### config.mk
export PLATFORM = asap7
export DESIGN_NAME = ram_port_arbiter
export DESIGN_NICKNAME = d
export VERILOG_FILES = /design/src/rtl/ram_port_arbiter.sv
export SDC_FILE = /design/constraint.sdc
export NUM_CORES = 1
export LEC_CHECK = 0
export ABC_AREA = 1
export BUFFER_PORTS_ARGS = -buffer_cell BUFx2_ASAP7_75t_R
export CAP_MARGIN = 20
export CORE_ASPECT_RATIO = 1.5
export CORE_MARGIN = 1
export CORE_UTILIZATION = 40
export CORNER = BC
export CTS_CLUSTER_DIAMETER = 8
export DETAILED_ROUTE_END_ITERATION = 10
export PLACE_DENSITY = 0.66
export SYNTH_ARGS = -nofsm -noshare
export SYNTH_HDL_FRONTEND = slang
export SYNTH_SLANG_ARGS = --single-unit
### constraint.sdc
# times in ps, capacitances in fF
create_clock -name clk -period 198 [get_ports clk]
set_input_delay 9.9 -clock clk [delete_from_list [all_inputs] [get_ports clk]]
set_output_delay 9.9 -clock clk [all_outputs]
set_load 10 [all_outputs]
### src/rtl/ram_port_arbiter.sv
// ram_port_arbiter: shares RAM port A between the CPU and a byte-wide SPI
// bridge. SPI strobes are queued in a 2-entry FIFO. They are granted only
// after the CPU has owned the port for CPU_GAP idle cycles, so a continuous
// SPI stream can never starve the CPU.
module ram_port_arbiter #(
    parameter logic [7:0]  SPI_PAGE = 8'h00,
    parameter int unsigned CPU_GAP  = 2
) (
    input  logic        clk,
    input  logic        reset_n,
    input  logic        cpu_mreq,
    input  logic        cpu_we,
    input  logic [15:0] cpu_addr,
    input  logic [7:0]  cpu_din,
    output logic        cpu_wait_n,
    input  logic        spi_wr,
    input  logic        spi_rd,
    input  logic [31:0] spi_addr,
    input  logic [7:0]  spi_din,
    output logic [7:0]  spi_dout,
    output logic        spi_rvalid,
    output logic        spi_ovf,
    output logic        ram_we,
    output logic [15:0] ram_addr,
    output logic [7:0]  ram_din,
    input  logic [7:0]  ram_dout
);

    typedef enum logic [1:0] {
        IDLE    = 2'd0,
        SPI_ACC = 2'd1,
        SPI_RD  = 2'd2
    } state_t;

    typedef struct packed {
        logic        is_wr;
        logic [15:0] addr;
        logic [7:0]  data;
    } entry_t;

    localparam logic [3:0] GAP_MAX = 4'(CPU_GAP);

    state_t      state;
    state_t      state_next;
    entry_t      fifo_mem [2];
    entry_t      head;
    entry_t      push_entry;
    logic        rd_ptr;
    logic        wr_ptr;
    logic [1:0]  fifo_cnt;
    logic        strobe_hit;
    logic        fifo_full;
    logic        push;
    logic        pop;
    logic        drop;
    logic        pending;
    logic [3:0]  gap_cnt;
    logic [3:0]  gap_inc;
    logic        gap_done;
    logic [15:0] hold_addr;
    logic        unused_addr_bits;

    // Only the page byte qualifies a strobe; bits 23:16 carry no meaning here.
    assign unused_addr_bits = ^spi_addr[23:16];

    // A strobe is gated by reset_n, so nothing reaches the outputs while reset is held.
    // A combined wr+rd strobe is stored as a write.
    assign strobe_hit = reset_n & (spi_wr | spi_rd) & (spi_addr[31:24] == SPI_PAGE);
    assign push_entry = '{is_wr: spi_wr, addr: spi_addr[15:0], data: spi_din};

    assign fifo_full = (fifo_cnt == 2'd2);
    assign pop       = (state == SPI_ACC);
    assign push      = strobe_hit & (~fifo_full | pop);
    assign drop      = strobe_hit & fifo_full & ~pop;
    assign head      = fifo_mem[rd_ptr];

    // A strobe arriving this cycle already counts as queued work. This lets an
    // idle, saturated arbiter grant it at the very next edge.
    assign pending = (fifo_cnt != 2'd0) | push;

    // gap_inc is the number of CPU-owned idle cycles including the current one.
    // A grant waits until CPU_GAP such cycles have elapsed.
    assign gap_inc  = (gap_cnt >= GAP_MAX) ? GAP_MAX : gap_cnt + 4'd1;
    assign gap_done = (gap_inc == GAP_MAX);

    // FIFO pointers and occupancy; a simultaneous push and pop leaves the count unchanged.
    always_ff @(posedge clk or negedge reset_n) begin
        // NOTE: state uses non-blocking assignments so every flop samples pre-edge values.
        if (!reset_n) begin
            rd_ptr   <= 1'b0;
            wr_ptr   <= 1'b0;
            fifo_cnt <= 2'd0;
        end else begin
            if (push) wr_ptr <= ~wr_ptr;
            if (pop)  rd_ptr <= ~rd_ptr;
            case ({push, pop})
                2'b10:   fifo_cnt <= fifo_cnt + 2'd1;
                2'b01:   fifo_cnt <= fifo_cnt - 2'd1;
                default: fifo_cnt <= fifo_cnt;
            endcase
        end
    end

    // FIFO storage; contents are only ever read behind a valid occupancy count.
    always_ff @(posedge clk) begin
        // NOTE: storage has no reset; fifo_cnt alone decides what is valid.
        if (push) fifo_mem[wr_ptr] <= push_entry;
    end

    // Sticky overflow: set by any strobe dropped on a full FIFO, cleared only by reset.
    always_ff @(posedge clk or negedge reset_n) begin
        if (!reset_n)  spi_ovf <= 1'b0;
        else if (drop) spi_ovf <= 1'b1;
    end

    // Gap counter: counts up in IDLE and restarts at zero when an SPI access completes.
    always_ff @(posedge clk or negedge reset_n) begin
        if (!reset_n)                 gap_cnt <= GAP_MAX;
        else if (state == IDLE)       gap_cnt <= gap_inc;
        else if (state_next == IDLE)  gap_cnt <= 4'd0;
    end

    // Hold the read address so RAM still sees it in SPI_RD after the head is popped.
    always_ff @(posedge clk or negedge reset_n) begin
        if (!reset_n)               hold_addr <= 16'h0000;
        else if (state == SPI_ACC)  hold_addr <= head.addr;
    end

    // Capture read data in SPI_RD, then present it with a one-cycle valid pulse.
    always_ff @(posedge clk or negedge reset_n) begin
        if (!reset_n) begin
            spi_dout   <= 8'h00;
            spi_rvalid <= 1'b0;
        end else begin
            spi_rvalid <= (state == SPI_RD);
            if (state == SPI_RD) spi_dout <= ram_dout;
        end
    end

    // FSM state register.
    always_ff @(posedge clk or negedge reset_n) begin
        if (!reset_n) state <= IDLE;
        else          state <= state_next;
    end

    // FSM next state: grant queued work only once the CPU has had its gap.
    always_comb begin
        // NOTE: every always_comb output gets a default first, so no latch is inferred.
        state_next = state;
        case (state)
            IDLE:    if (pending && gap_done) state_next = SPI_ACC;
            SPI_ACC: state_next = head.is_wr ? IDLE : SPI_RD;
            SPI_RD:  state_next = IDLE;
            default: state_next = IDLE;
        endcase
    end

    // FSM outputs: the CPU owns the RAM port in IDLE; the FIFO head owns it in SPI states.
    always_comb begin
        cpu_wait_n = 1'b1;
        ram_we     = 1'b0;
        ram_addr   = cpu_addr;
        ram_din    = cpu_din;
        case (state)
            IDLE: begin
                ram_we     = cpu_mreq & cpu_we & reset_n;
                cpu_wait_n = ~pending;
            end
            SPI_ACC: begin
                ram_addr   = head.addr;
                ram_din    = head.data;
                ram_we     = head.is_wr;
                cpu_wait_n = 1'b0;
            end
            SPI_RD: begin
                ram_addr   = hold_addr;
                ram_din    = 8'h00;
                cpu_wait_n = 1'b0;
            end
            default: begin
                cpu_wait_n = 1'b1;
            end
        endcase
    end

endmodule

## After elaboration in Yosys (flattened, before gate mapping)

Memories as Yosys holds them, arrays and structs flattened.
Cells that the tools add are included.

- Flip-flop bits (word level): 36
- RAM bits: 50
- Input bits: 78
- Output and inout bits: 36
- Word-level logic and storage cells: 56
- Memories: 1

- $add $sub $neg: 3
- $lt $le $gt $ge: 1
- Equality and inequality tests: 6
- Multiplexer cells: 13
- Bitwise operators: 15
- Reduce and logical (&&, ||, !) cells: 8

Memory list:

| name | depth | bits a word | rd ports | clocked after memory_dff | write ports | RTL line | source |
|---|---|---|---|---|---|---|---|
| fifo_mem | 2 | 25 | 1 | 0 | 1 | 45 | `entry_t fifo_mem [2];` |

Operators by type and width:

| kind | number |
|---|---|
| $pmux 16 s2 | 1 |
| $pmux 8 s2 | 1 |
| $mux 4 | 3 |
| $logic_not 8->1 | 1 |
| $pmux 2 s2 | 2 |
| $and 1x1->1 | 7 |
| $eq 2x2->1 const B | 3 |
| $reduce_bool 2->1 | 3 |
| $not 1->1 | 5 |
| $add 4x1->4 const B | 1 |
| $eq 2x1->1 const B | 2 |
| $eq 4x2->1 const B | 1 |
| $ge 4x2->1 const B | 1 |
| $logic_not 2->1 | 2 |
| $mux 2 | 2 |
| $pmux 1 s2 | 2 |
| $or 1x1->1 | 3 |
| $add 2x1->2 const B | 1 |
| $mux 1 | 2 |
| $reduce_or 2->1 | 1 |
| $sub 2x1->2 const B | 1 |
| $logic_and 1x1->1 | 1 |

## Logic depth before layout (Yosys ltp)

Gate-level depths: netlist (run 1).

- Depth after elaboration: 11
- Depth in mapped cells: 9
- Mapped depth without buffers: 8

## Worst setup path after synthesis (run 1)

Ideal clock, no wire load.

- Path type: register -> output
- Start: reg state[1]
- End: out ram_addr[10]
- Arrival time: 214.1 ps
- Data required time: 188.1 ps
- Path slack: -26.0 ps
- Stages on the path, launching flop included: 6
- Cell sequence: DFFASRHQNx1 NOR2x1 INVx1 NAND2x1 BUFx2 OAI21x1

- Word-level cells in the longest chain between the ends: 2
- Elaborated cells between the ends (all ways): 3

RTL lines:

| element | RTL line | source |
|---|---|---|
| start, declared | 43 | `state_t state;` |
| start signal, assigned | 143 | `else state <= state_next;` |
| $eq 2x2->1 / $eq 2x1->1 (equally long branches) | 164 | `case (state)` |
| $pmux 16 s2 * | 164 |  |
| end, declared | 24 | `output logic [15:0] ram_addr,` |

Every way passes the cells marked *; elsewhere a longest branch is shown, timed or not.

## Final worst setup path (run 1)

- Start: reg state[0]
- End: out ram_addr[7]

The elaborated chain is that of the path after synthesis.

==> reports/qor.txt, run 1 <==
final worst-path cycle share: 114%
final net count: 762
final setup fails: 78
CTS root buffer: BUFx4
switch share: 43.8%
gpl congestion: 0.513
Die Ht: 17.4 um
Max Slew Vio Count: 0
setup slack after layout: -27.7 ps
Inst Count DP: 686
Max-Cap Viols: 0
register area share after synthesis: 43.3%
Buffers on Ports: 105
synthesized instance count: 436
most common cell in the netlist: AOI21x1
post-synth top area share: 23.0%
CTS Buffer Depth: 2
post-synthesis compound-gate area fraction: 28.2%
H-tree depth: 3
Post-synth ARST share: 40.5%
critical path arrival: 216 ps
RSZ-0062 raised after global routing: true
GRT Util Overall: 8.00%
Max IR drop VDD: 9.85 mV
Reg power frac: 29.4%
DRC: 0
Iter 0 DRT Violations: 97
Detail Route Antenna Nets: 0
Net Switching: 1240 uW
CTS tree: done
yosys synthesis warning count: 1
Yosys cell types: 20
critical path's top delay family: compound AO/OA/AOI/OAI gates
Final Non-Filler Cells: 801
CTS buffer count: 9
routed via count: 4769
Core ar.: 154 um2
Die W: 12.3 um
LEAKAGE: 0.0518 uW
synth cell count leaders: AOI21x1 (92), INVx1 (56), DFFHQNx1 (50), NOR3x1 (50), AO21x1 (41)
DP Area: 77.1 um2
worst path bufs/invs: 3
critical-path cell list: INVx2 -> NAND2x2 -> BUFx6f -> AO21x1 -> AOI21x1 -> AOI21x1 -> OAI21x1 -> BUFx6f
total gr overflow: 0
wire length on M2: 469 um
latest clock arrival within the worst-skew pair: 48 ps
top post-synthesis cells by area: DFFHQNx1 (23%), DFFASRHQNx1 (20%), AOI21x1 (17%), NOR3x1 (13%), AO21x1 (5.7%)
fmax: 4430 MHz
Via density: 5.95
drt total wl: 1.37 mm
share of cells above drive strength 1: 39.6%
dpl hpwl: 962 um
first-pass GRT wire length: 2.22 mm
path depth of the worst reg2reg path: 10
M3 wire length: 739 um
post-synth top area cell: DFFHQNx1
status: finished with violations
IO Pins: 114
hold path depth: 5
pin count of the biggest net entering global routing: 36
post-layout min period: 226 ps
Worst path depth: 8
synthesized area: 63.5 um2
crit path kind: flop to primary output
Die ar.: 214 um2
hold crit path type: input port to flop
Setup crit end kind: primary output
internal power: 1590 uW
number of global-route vias before repair: 4833
synthesized area per cell: 0.146 um2
area grow syn2layout: 39.8%
critical path's largest stage delay: 48 ps
simple-gate portion of the synthesized area: 19.9%
xor-xnor portion of the synthesized cell area: 1.01%
max_slew headroom: 70.6%
cell area power density: 31900 nW/um2
Site Rows: 56
routed wl M4: 99 um
Num Clock Sinks: 84
Post-synth top flop: DFFHQNx1
Yosys reg bits: 84
Setup crit start kind: flop
finished layout cell area: 88.7 um2
main combinational cell family by area after synthesis: compound AO/OA/AOI/OAI gates
Pre-antenna DRT Iters: 3
clock power share: 13.2%
ANT cells: 0
post-synthesis adder-cell area fraction: 0%
CP Data Required Time: 188 ps
share of total power in combinational logic: 57.4%
CP Max Fanout: 11
routed len/inst: 1.71 um
Worst-Margin Slew: 94.1 ps
Initial Util: 41.1%
failing checks: negative setup slack
clock transition at the register clock pins on the worst setup and hold paths after CTS: 19 ps
Post-Route Skew: 3.16 ps
Critical-path top delay cell: DFFASRHQNx1
final hold vios: 0
[sequential cells by signal (all words and copies together) (netlist names)]
| name | flops |
|---|---|
| spi_rvalid | 1 |
| spi_dout | 8 |
| wr_ptr | 1 |
| hold_addr | 16 |
| fifo_cnt | 2 |
| gap_cnt | 2 |
| fifo_mem | 50 |
| rd_ptr | 1 |
| spi_ovf | 1 |
| state | 2 |
[per-stage QoR]
stage	setup WS (ps)	power, uW	hold WS, ps	setup TNS, ps	util (%)
after floorplan	-9.01	1970	-15.9	-286	-
after global placement	0.884	2240	24.8	0	49.9
after detailed placement	-1.93	2250	25.0	-5.55	49.9
after CTS	-27.7	2840	1.44	-1284	56.4
after global routing	-37.2	2920	1.21	-2139	57.5
final	-27.7	2830	2.06	-1459	57.5
[worst min-delay path, delay by kind of cell]
family	cells	cell delay, ps
AO/OA/AOI/OAI	1	6
AND/OR/NAND/NOR	1	10
buffers and inverters	3	37
[repair_timing]
action | in CTS | in global routing
gates cloned | 3 | 3
pin swaps | 4 | 2
setup buffers | 10 | 7
hold buffers | 76 | 0
endpoints found under the hold margin | 92 | 0
resized for setup | 70 | 6
setup endpoints to repair | 28 | 79
[area by class of cell]
class / instances / area (um2)
Tap cell: 112 / 3.27
Tie cell: 34 / 1.49
Timing Repair Buffer: 233 / 20.8
Sequential cell: 84 / 27.5
Clock buffer: 15 / 1.44
Multi-Input combinational cell: 264 / 31.6
Clock inverter: 1 / 0.0729
Fill cell: 780 / 65.6
Inverter: 58 / 2.64
[cells in the final DEF (no fill, tap or decap)]
| cell | n |
|---|---|
| AND2x2 | 6 |
| AO21x1 | 41 |
| AO32x1 | 10 |
| AOI21x1 | 92 |
| BUFx10 | 1 |
| BUFx16f | 2 |
| BUFx2 | 166 |
| BUFx24 | 1 |
| BUFx3 | 31 |
| BUFx4 | 10 |
| BUFx4f | 9 |
| BUFx6f | 28 |
| DFFASRHQNx1 | 34 |
| DFFHQNx1 | 50 |
| INVx1 | 54 |
| INVx2 | 2 |
| INVx3 | 2 |
| INVx4 | 1 |
| NAND2x1 | 15 |
| NAND2x2 | 4 |
| NAND3x1 | 2 |
| NAND3x2 | 2 |
| NOR2x1 | 16 |
| NOR2x2 | 1 |
| NOR3x1 | 49 |
| NOR3x2 | 1 |
| OA21x2 | 2 |
| OAI21x1 | 19 |
| TIEHIx1 | 34 |
| XOR2x2 | 4 |
[logic make-up after synthesis]
family	after synthesis
compound gates	164
buf+inv	87
other cells	1
simple gates	96
flops	84
xor+xnor	4
[metal layers]
metal | share of wire [%] | GRT usage (%) | vias to the layer above
M7 | 0 | 0 | -
M6 | 0 | 0 | 0
M5 | 4.4 | 2.94 | 0
M4 | 7.2 | 2.14 | 60
M3 | 54 | 17.8 | 220
M2 | 34 | 15.7 | 2569
M1 | - | - | 1920
[power groups by stage]
| stage | Sequential (uW) | Clock [uW] | Combinational [uW] |
|---|---|---|---|
| floorplan | 845 | 0 | 1120 |
| global placement | 853 | 0 | 1390 |
| detailed placement | 854 | 0 | 1400 |
| CTS | 834 | 377 | 1620 |
| global route | 838 | 394 | 1680 |
| finish | 833 | 374 | 1620 |
[worst paths after layout]
path                                      startpoint                   endpoint  slack, ps
setup / recovery                  state[0]$_DFF_PN0_                ram_addr[7]        -28
max in group asynchronous                    reset_n     gap_cnt[1]$_DFFE_PN1P_        149
setup reg to reg                  state[0]$_DFF_PN0_  fifo_mem[0][24]$_DFFE_PP_        -22
hold / removal                            spi_din[5]   fifo_mem[1][5]$_DFFE_PP_          2
hold reg to reg            fifo_mem[1][18]$_DFFE_PP_  fifo_mem[1][18]$_DFFE_PP_         36
min in group asynchronous                    reset_n    fifo_cnt[0]$_DFFE_PN0P_          5
No activity file was read; power rests on OpenSTA's default activity.
==> run 2: changes to the inputs <==
--- a/config.mk
+++ b/config.mk
@@ -10,11 +10,12 @@
 export CAP_MARGIN = 20
 export CORE_ASPECT_RATIO = 1.5
 export CORE_MARGIN = 1
-export CORE_UTILIZATION = 40
+export CORE_UTILIZATION = 50
 export CORNER = BC
 export CTS_CLUSTER_DIAMETER = 8
 export DETAILED_ROUTE_END_ITERATION = 10
-export PLACE_DENSITY = 0.66
+export PLACE_DENSITY = 0.79
+export SETUP_SLACK_MARGIN = 50.0
 export SYNTH_ARGS = -nofsm -noshare
 export SYNTH_HDL_FRONTEND = slang
 export SYNTH_SLANG_ARGS = --single-unit
==> reports/qor.txt, run 2 (synthesis gave the netlist of run 1 again) <==
Biggest register: fifo_mem (unchanged)
IO Pins: 114 (unchanged)
Buffers on Ports: 105 (unchanged)
Iter 0 DRT Violations: 112 (was 97)
area occupied by multi-input gates: 37.7 um2 (was 31.6 um2)
final setup fails: 78 (unchanged)
final net count: 780 (was 762)
most frequent cells in the layout: BUFx2 (165), AOI21x1 (92), INVx1 (56) (was BUFx2 (166), AOI21x1 (92), INVx1 (54))
GRT Util Overall: 10.4% (was 8.00%)
dpl hpwl: 941 um (was 962 um)
Fill cells: 456 (was 780)
PnR Total Power: 3050 uW (was 2830 uW)
Max Slew Vio Count: 0 (unchanged)
total gr overflow: 0 (unchanged)
Post-Route Skew: 2.72 ps (was 3.16 ps)
crit path kind: flop to primary output (unchanged)
failing checks: negative setup slack (unchanged)
Worst path depth: 8 (unchanged)
latest clock arrival within the worst-skew pair: 48 ps (about the same)
gpl congestion: 0.546 (was 0.513)
final worst-path cycle share: 119% (was 114%)
routed via count: 5279 (was 4769)
CP Max Fanout: 7 (was 11)
share of cells above drive strength 1: 49.2% (was 39.6%)
drt total wl: 1.80 mm (was 1.37 mm)
Die Ht: 15.8 um (was 17.4 um)
Max-Cap Viols: 0 (unchanged)
Max IR drop VDD: 10.4 mV (was 9.85 mV)
CTS Buffer Depth: 2 (unchanged)
dpl ws: 4.23 ps (was -1.93 ps)
Largest register FFs: 50 (unchanged)
cell area power density: 30800 nW/um2 (was 31900 nW/um2)
Pre-antenna DRT Iters: 4 (was 3)
ANT cells: 0 (unchanged)
DRC: 0 (unchanged)
CTS root buffer: BUFx4 (unchanged)
Worst-Margin Slew: 102 ps (was 94.1 ps)
finished layout cell area: 98.8 um2 (was 88.7 um2)
area grow syn2layout: 55.6% (was 39.8%)
biggest regs: fifo_mem: 50 flops, hold_addr: 16 flops, spi_dout: 8 flops (unchanged)
path depth of the worst reg2reg path: 10 (unchanged)
Detail Route Antenna Nets: 0 (unchanged)
crit path from: state[0]$_DFF_PN0_ (unchanged)
DP Area: 76.6 um2 (was 77.1 um2)
Die ar.: 177 um2 (was 214 um2)
pin count of the biggest net entering global routing: 34 (was 36)
Core ar.: 123 um2 (was 154 um2)
CP Data Required Time: 188 ps (about the same)
setup slack after layout: -36.7 ps (was -27.7 ps)
number of global-route vias before repair: 4943 (was 4833)
Hold Slack: 3.76 ps (was 2.06 ps)
critical-path cell list: INVx2 -> NAND2x2 -> BUFx6f -> AO21x1 -> AOI21x1 -> AOI21x1 -> OAI21x1 -> BUFx6f (unchanged)
final hold vios: 0 (unchanged)
FF-to-FF End: fifo_mem[1][15]$_DFFE_PP_ (was fifo_mem[0][24]$_DFFE_PP_)
Setup crit end kind: primary output (unchanged)
R2R Path Start: state[0]$_DFF_PN0_ (unchanged)
Initial Util: 51.5% (was 41.1%)
status: finished with violations (unchanged)
CTS tree: done (unchanged)
Via density: 6.54 (was 5.95)
critical path's top delay family: compound AO/OA/AOI/OAI gates (unchanged)
hold crit path type: input port to flop (unchanged)
max_slew headroom: 68.1% (was 70.6%)
H-tree depth: 3 (unchanged)
Critical-path top delay cell: DFFASRHQNx1 (unchanged)
post-layout min period: 235 ps (was 226 ps)
Hold Crit Start: spi_din[0] (was spi_din[5])
clock transition at the register clock pins on the worst setup and hold paths after CTS: 18 ps (was 19 ps)
Setup crit start kind: flop (unchanged)
commonest non-fill, non-tap cell in the layout: BUFx2 (unchanged)
RSZ-0062 raised after global routing: true (unchanged)
routed len/inst: 2.23 um (was 1.71 um)
CTS buffer count: 9 (unchanged)
worst path bufs/invs: 3 (unchanged)
crit path capture: ram_addr[13] (was ram_addr[7])
critical path arrival: 225 ps (was 216 ps)
critical path's largest stage delay: 48 ps (about the same)
LEAKAGE: 0.0602 uW (was 0.0518 uW)
r2r setup slk: -29 ps (was -22 ps)
first-pass GRT wire length: 2.34 mm (was 2.22 mm)
Num Clock Sinks: 84 (unchanged)
fmax: 4260 MHz (was 4430 MHz)
Site Rows: 50 (was 56)
Die W: 11.2 um (was 12.3 um)
register area: 27.5 um2 (unchanged)
[run 2: final cells by class]
class / count / share of cell area, %
tie cells: 34 / 1.51
flip-flops and latches: 84 / 27.8
clock inverters: 4 / 0.251
multi-input cells: 264 / 38.2
repair buffers: 251 / 25.4
clock buffers: 12 / 1.15
well taps: 100 / 2.95
inverters: 58 / 2.66
[run 2: per-stage QoR]
stage                     std cells  util [%]  setup TNS [ps]
after floorplan                 469         -           -96.6
after global placement          668      62.2               0
after detailed placement        668      62.2               0
after CTS                       789      72.9           -1137
after global routing            807      80.2           -2593
final                           807      80.2           -2094
[run 2: worst min-delay path: stages]
cell	delay (ps)
BUFx2	10
BUFx2	12
BUFx2	16
NOR3x2	10
AOI21x1	6
[run 2: report_power, final]
part / internal (uW) / leakage (uW) / switching, uW
Combinational: 788 / 0.0491 / 1060
Clock: 136 / 0.000962 / 220
Sequential: 776 / 0.0101 / 63.1
Total: 1700 / 0.0602 / 1350
[run 2: worst min path at each step]
stage | endpoint | cells past startpoint
final | fifo_mem[0][0]$_DFFE_PP_ | 5
after global routing | fifo_mem[0][1]$_DFFE_PP_ | 5
after CTS | gap_cnt[0]$_DFFE_PN0P_ | 3
after detailed placement | rd_ptr$_DFFE_PN0P_ | 1
after global placement | rd_ptr$_DFFE_PN0P_ | 1
after floorplan | gap_cnt[1]$_DFFE_PN1P_ | 0
[run 2: metal layers]
| layer | up-vias | wire length (um) | GRT usage (%) |
|---|---|---|---|
| M1 | 1918 | - | - |
| M2 | 2907 | 557 | 19.8 |
| M3 | 377 | 991 | 23.7 |
| M4 | 77 | 163 | 3.24 |
| M5 | 0 | 86 | 3.65 |
| M6 | 0 | 0 | 0 |
| M7 | - | 0 | 0 |
[run 2: timing repair]
item | in CTS | in global routing
gates resized for setup | 112 | 80
cloned | 10 | 7
endpoints found under the setup margin | 106 | 105
setup buffers | 17 | 6
hold buffers | 78 | 5
pin swaps | 6 | 8
hold endpoints to repair | 91 | 3
==> run 3: changes to the inputs <==
--- a/config.mk
+++ b/config.mk
@@ -8,13 +8,15 @@
 export ABC_AREA = 1
 export BUFFER_PORTS_ARGS = -buffer_cell BUFx2_ASAP7_75t_R
 export CAP_MARGIN = 20
+export CELL_PAD_IN_SITES_DETAIL_PLACEMENT = 1
+export CELL_PAD_IN_SITES_GLOBAL_PLACEMENT = 1
 export CORE_ASPECT_RATIO = 1.5
 export CORE_MARGIN = 1
-export CORE_UTILIZATION = 50
+export CORE_UTILIZATION = 39
 export CORNER = BC
 export CTS_CLUSTER_DIAMETER = 8
 export DETAILED_ROUTE_END_ITERATION = 10
-export PLACE_DENSITY = 0.79
+export PLACE_DENSITY_LB_ADDON = 0.1
 export SETUP_SLACK_MARGIN = 50.0
 export SYNTH_ARGS = -nofsm -noshare
 export SYNTH_HDL_FRONTEND = slang
==> reports/qor.txt, run 3 (synthesis gave the netlist of run 1 again) <==
drt total wl: 1.66 mm (was 1.80 mm)
Site Rows: 57 (was 50)
register area: 27.5 um2 (unchanged)
FF-to-FF End: fifo_mem[0][12]$_DFFE_PP_ (was fifo_mem[1][15]$_DFFE_PP_)
r2r setup slk: -30 ps (was -29 ps)
status: finished with violations (unchanged)
ANT cells: 0 (unchanged)
DRC: 0 (unchanged)
critical path's top delay family: compound AO/OA/AOI/OAI gates (unchanged)
RSZ-0062 raised after global routing: true (unchanged)
failing checks: negative setup slack (unchanged)
Num Clock Sinks: 84 (unchanged)
M2 Usage GRT: 18.5% (was 19.8%)
cell area power density: 31600 nW/um2 (was 30800 nW/um2)
critical-path cell list: INVx2 -> NAND2x2 -> BUFx6f -> AO21x1 -> AOI21x1 -> AOI21x1 -> OAI21x1 -> BUFx6f (unchanged)
R2R Path Start: state[0]$_DFF_PN0_ (unchanged)
share of cells above drive strength 1: 50.5% (was 49.2%)
Setup crit end kind: primary output (unchanged)
hold crit path type: input port to asynchronous set/reset pin (was input port to flop)
Post-Route Skew: 4.05 ps (was 2.72 ps)
clock transition at the register clock pins on the worst setup and hold paths after CTS: 19 ps (was 18 ps)
max_slew headroom: 65.4% (was 68.1%)
switch share: 42.5% (was 44.2%)
pin count of the biggest net entering global routing: 35 (was 34)
final worst-path cycle share: 120% (was 119%)
internal power: 1850 uW (was 1700 uW)
Fin Setup TNS: -2161 ps (was -2094 ps)
Biggest register: fifo_mem (unchanged)
PnR Total Power: 3210 uW (was 3050 uW)
worst path bufs/invs: 3 (unchanged)
first-pass GRT wire length: 2.45 mm (was 2.34 mm)
area grow syn2layout: 60.1% (was 55.6%)
GRT busiest layer: M3 (unchanged)
H-tree depth: 3 (unchanged)
routed via count: 5051 (was 5279)
dpl hpwl: 1.00 mm (was 941 um)
GRT Util Overall: 8.80% (was 10.4%)
CTS tree: done (unchanged)
Iter 0 DRT Violations: 125 (was 112)
Max-Cap Viols: 0 (unchanged)
routed len/inst: 1.98 um (was 2.23 um)
fmax: 4220 MHz (was 4260 MHz)
Worst-Margin Slew: 111 ps (was 102 ps)
Buffers on Ports: 105 (unchanged)
Fill cells: 1114 (was 456)
final net count: 796 (was 780)
critical path's largest stage delay: 50 ps (was 48 ps)
post-layout min period: 237 ps (was 235 ps)
critical path arrival: 227 ps (was 225 ps)
most frequent cells in the layout: BUFx2 (156), AOI21x1 (92), BUFx6f (62) (was BUFx2 (165), AOI21x1 (92), INVx1 (56))
CTS root buffer: BUFx4 (unchanged)
number of global-route vias before repair: 5166 (was 4943)
CTS buffer count: 9 (unchanged)
CTS Buffer Depth: 2 (unchanged)
post-route core utilization: 63.7% (was 80.2%)
Die ar.: 219 um2 (was 177 um2)
clock power share: 13.5% (was 11.7%)
crit path kind: flop to primary output (unchanged)
Max IR drop VDD: 16.0 mV (was 10.4 mV)
GR Layer Usage M4: 2.26% (was 3.24%)
biggest regs: fifo_mem: 50 flops, hold_addr: 16 flops, spi_dout: 8 flops (unchanged)
LEAKAGE: 0.0634 uW (was 0.0602 uW)
Core ar.: 160 um2 (was 123 um2)
final hold vios: 0 (unchanged)
M3 track demand over resource: 19.0% (was 23.7%)
Setup crit start kind: flop (unchanged)
final setup fails: 91 (was 78)
CP Max Fanout: 7 (unchanged)
setup slack after layout: -38.9 ps (was -36.7 ps)
Initial Util: 39.8% (was 51.5%)
Pre-antenna DRT Iters: 4 (unchanged)
Detail Route Antenna Nets: 0 (unchanged)
Max Slew Vio Count: 0 (unchanged)
latest clock arrival within the worst-skew pair: 50 ps (was 48 ps)
CP Data Required Time: 188 ps (about the same)
Hold Slack: 2.12 ps (was 3.76 ps)
gpl congestion: 0.518 (was 0.546)
Reg power frac: 26.0% (was 27.5%)
Die W: 12.4 um (was 11.2 um)
Die Ht: 17.6 um (was 15.8 um)
path depth of the worst reg2reg path: 10 (unchanged)
Via density: 6.03 (was 6.54)
Net Switching: 1360 uW (was 1350 uW)
area occupied by multi-input gates: 37.5 um2 (was 37.7 um2)
total gr overflow: 0 (unchanged)
IO Pins: 114 (unchanged)
commonest non-fill, non-tap cell in the layout: BUFx2 (unchanged)
Critical-path top delay cell: DFFASRHQNx1 (unchanged)
share of total power in combinational logic: 60.5% (was 60.8%)
dpl ws: -1.16 ps (was 4.23 ps)
Largest register FFs: 50 (unchanged)
[run 3: power groups by stage]
stage	Clock (uW)	Combinational, uW	Sequential (uW)
6_report	435	1940	835
5_1_grt	456	2010	842
4_1_cts	435	1760	832
3_5_place_dp	0	1410	859
3_3_place_gp	0	1400	857
2_1_floorplan	0	1140	847
[run 3: final cells by class]
cell class                 count  area share [%]
timing repair buffer         267            26.9
clock inverter                 4           0.273
inverter                      58            2.63
multi-input combinational    264            36.9
clock buffer                  12            1.52
tap                          114            3.27
tie                           34            1.46
sequential                    84            27.0
[run 3: worst max-delay path by stage]
stage                       startpoint                       end  depth (start not counted)
floorplan           state[1]$_DFF_PN0_  fifo_mem[1][4]$_DFFE_PP_                          7
global placement    state[0]$_DFF_PN0_              ram_addr[14]                          8
detailed placement  state[0]$_DFF_PN0_              ram_addr[14]                          8
CTS                 state[0]$_DFF_PN0_              ram_addr[14]                          8
global route        state[0]$_DFF_PN0_               ram_addr[6]                          8
finish              state[0]$_DFF_PN0_               ram_addr[6]                          8
[run 3: timing repair]
action,in CTS,in global routing
hold buffers,83,0
pin swaps,13,22
setup buffers,22,19
endpoints found under the hold margin,91,0
cloned,4,7
setup endpoints to repair,106,108
gates resized for setup,112,121
[run 3: through the flow]
step / cells / instance area, um2
after floorplan: 469 / 65.6
after CTS: 811 / 90.6
final: 837 / 102
after detailed placement: 686 / 77.0
after global routing: 837 / 102
after global placement: 686 / 77.0
[run 3: tightest hold or removal path: stages]
cell and delay, ps:
BUFx2 13, BUFx2 13, BUFx2 12, BUFx2 12, BUFx2 12
[run 3: layer usage]
metal | vias to the layer above | wire length, um
M7 | - | 0
M6 | 0 | 0
M5 | 0 | 65
M4 | 70 | 99
M3 | 202 | 906
M2 | 2829 | 591
M1 | 1950 | -
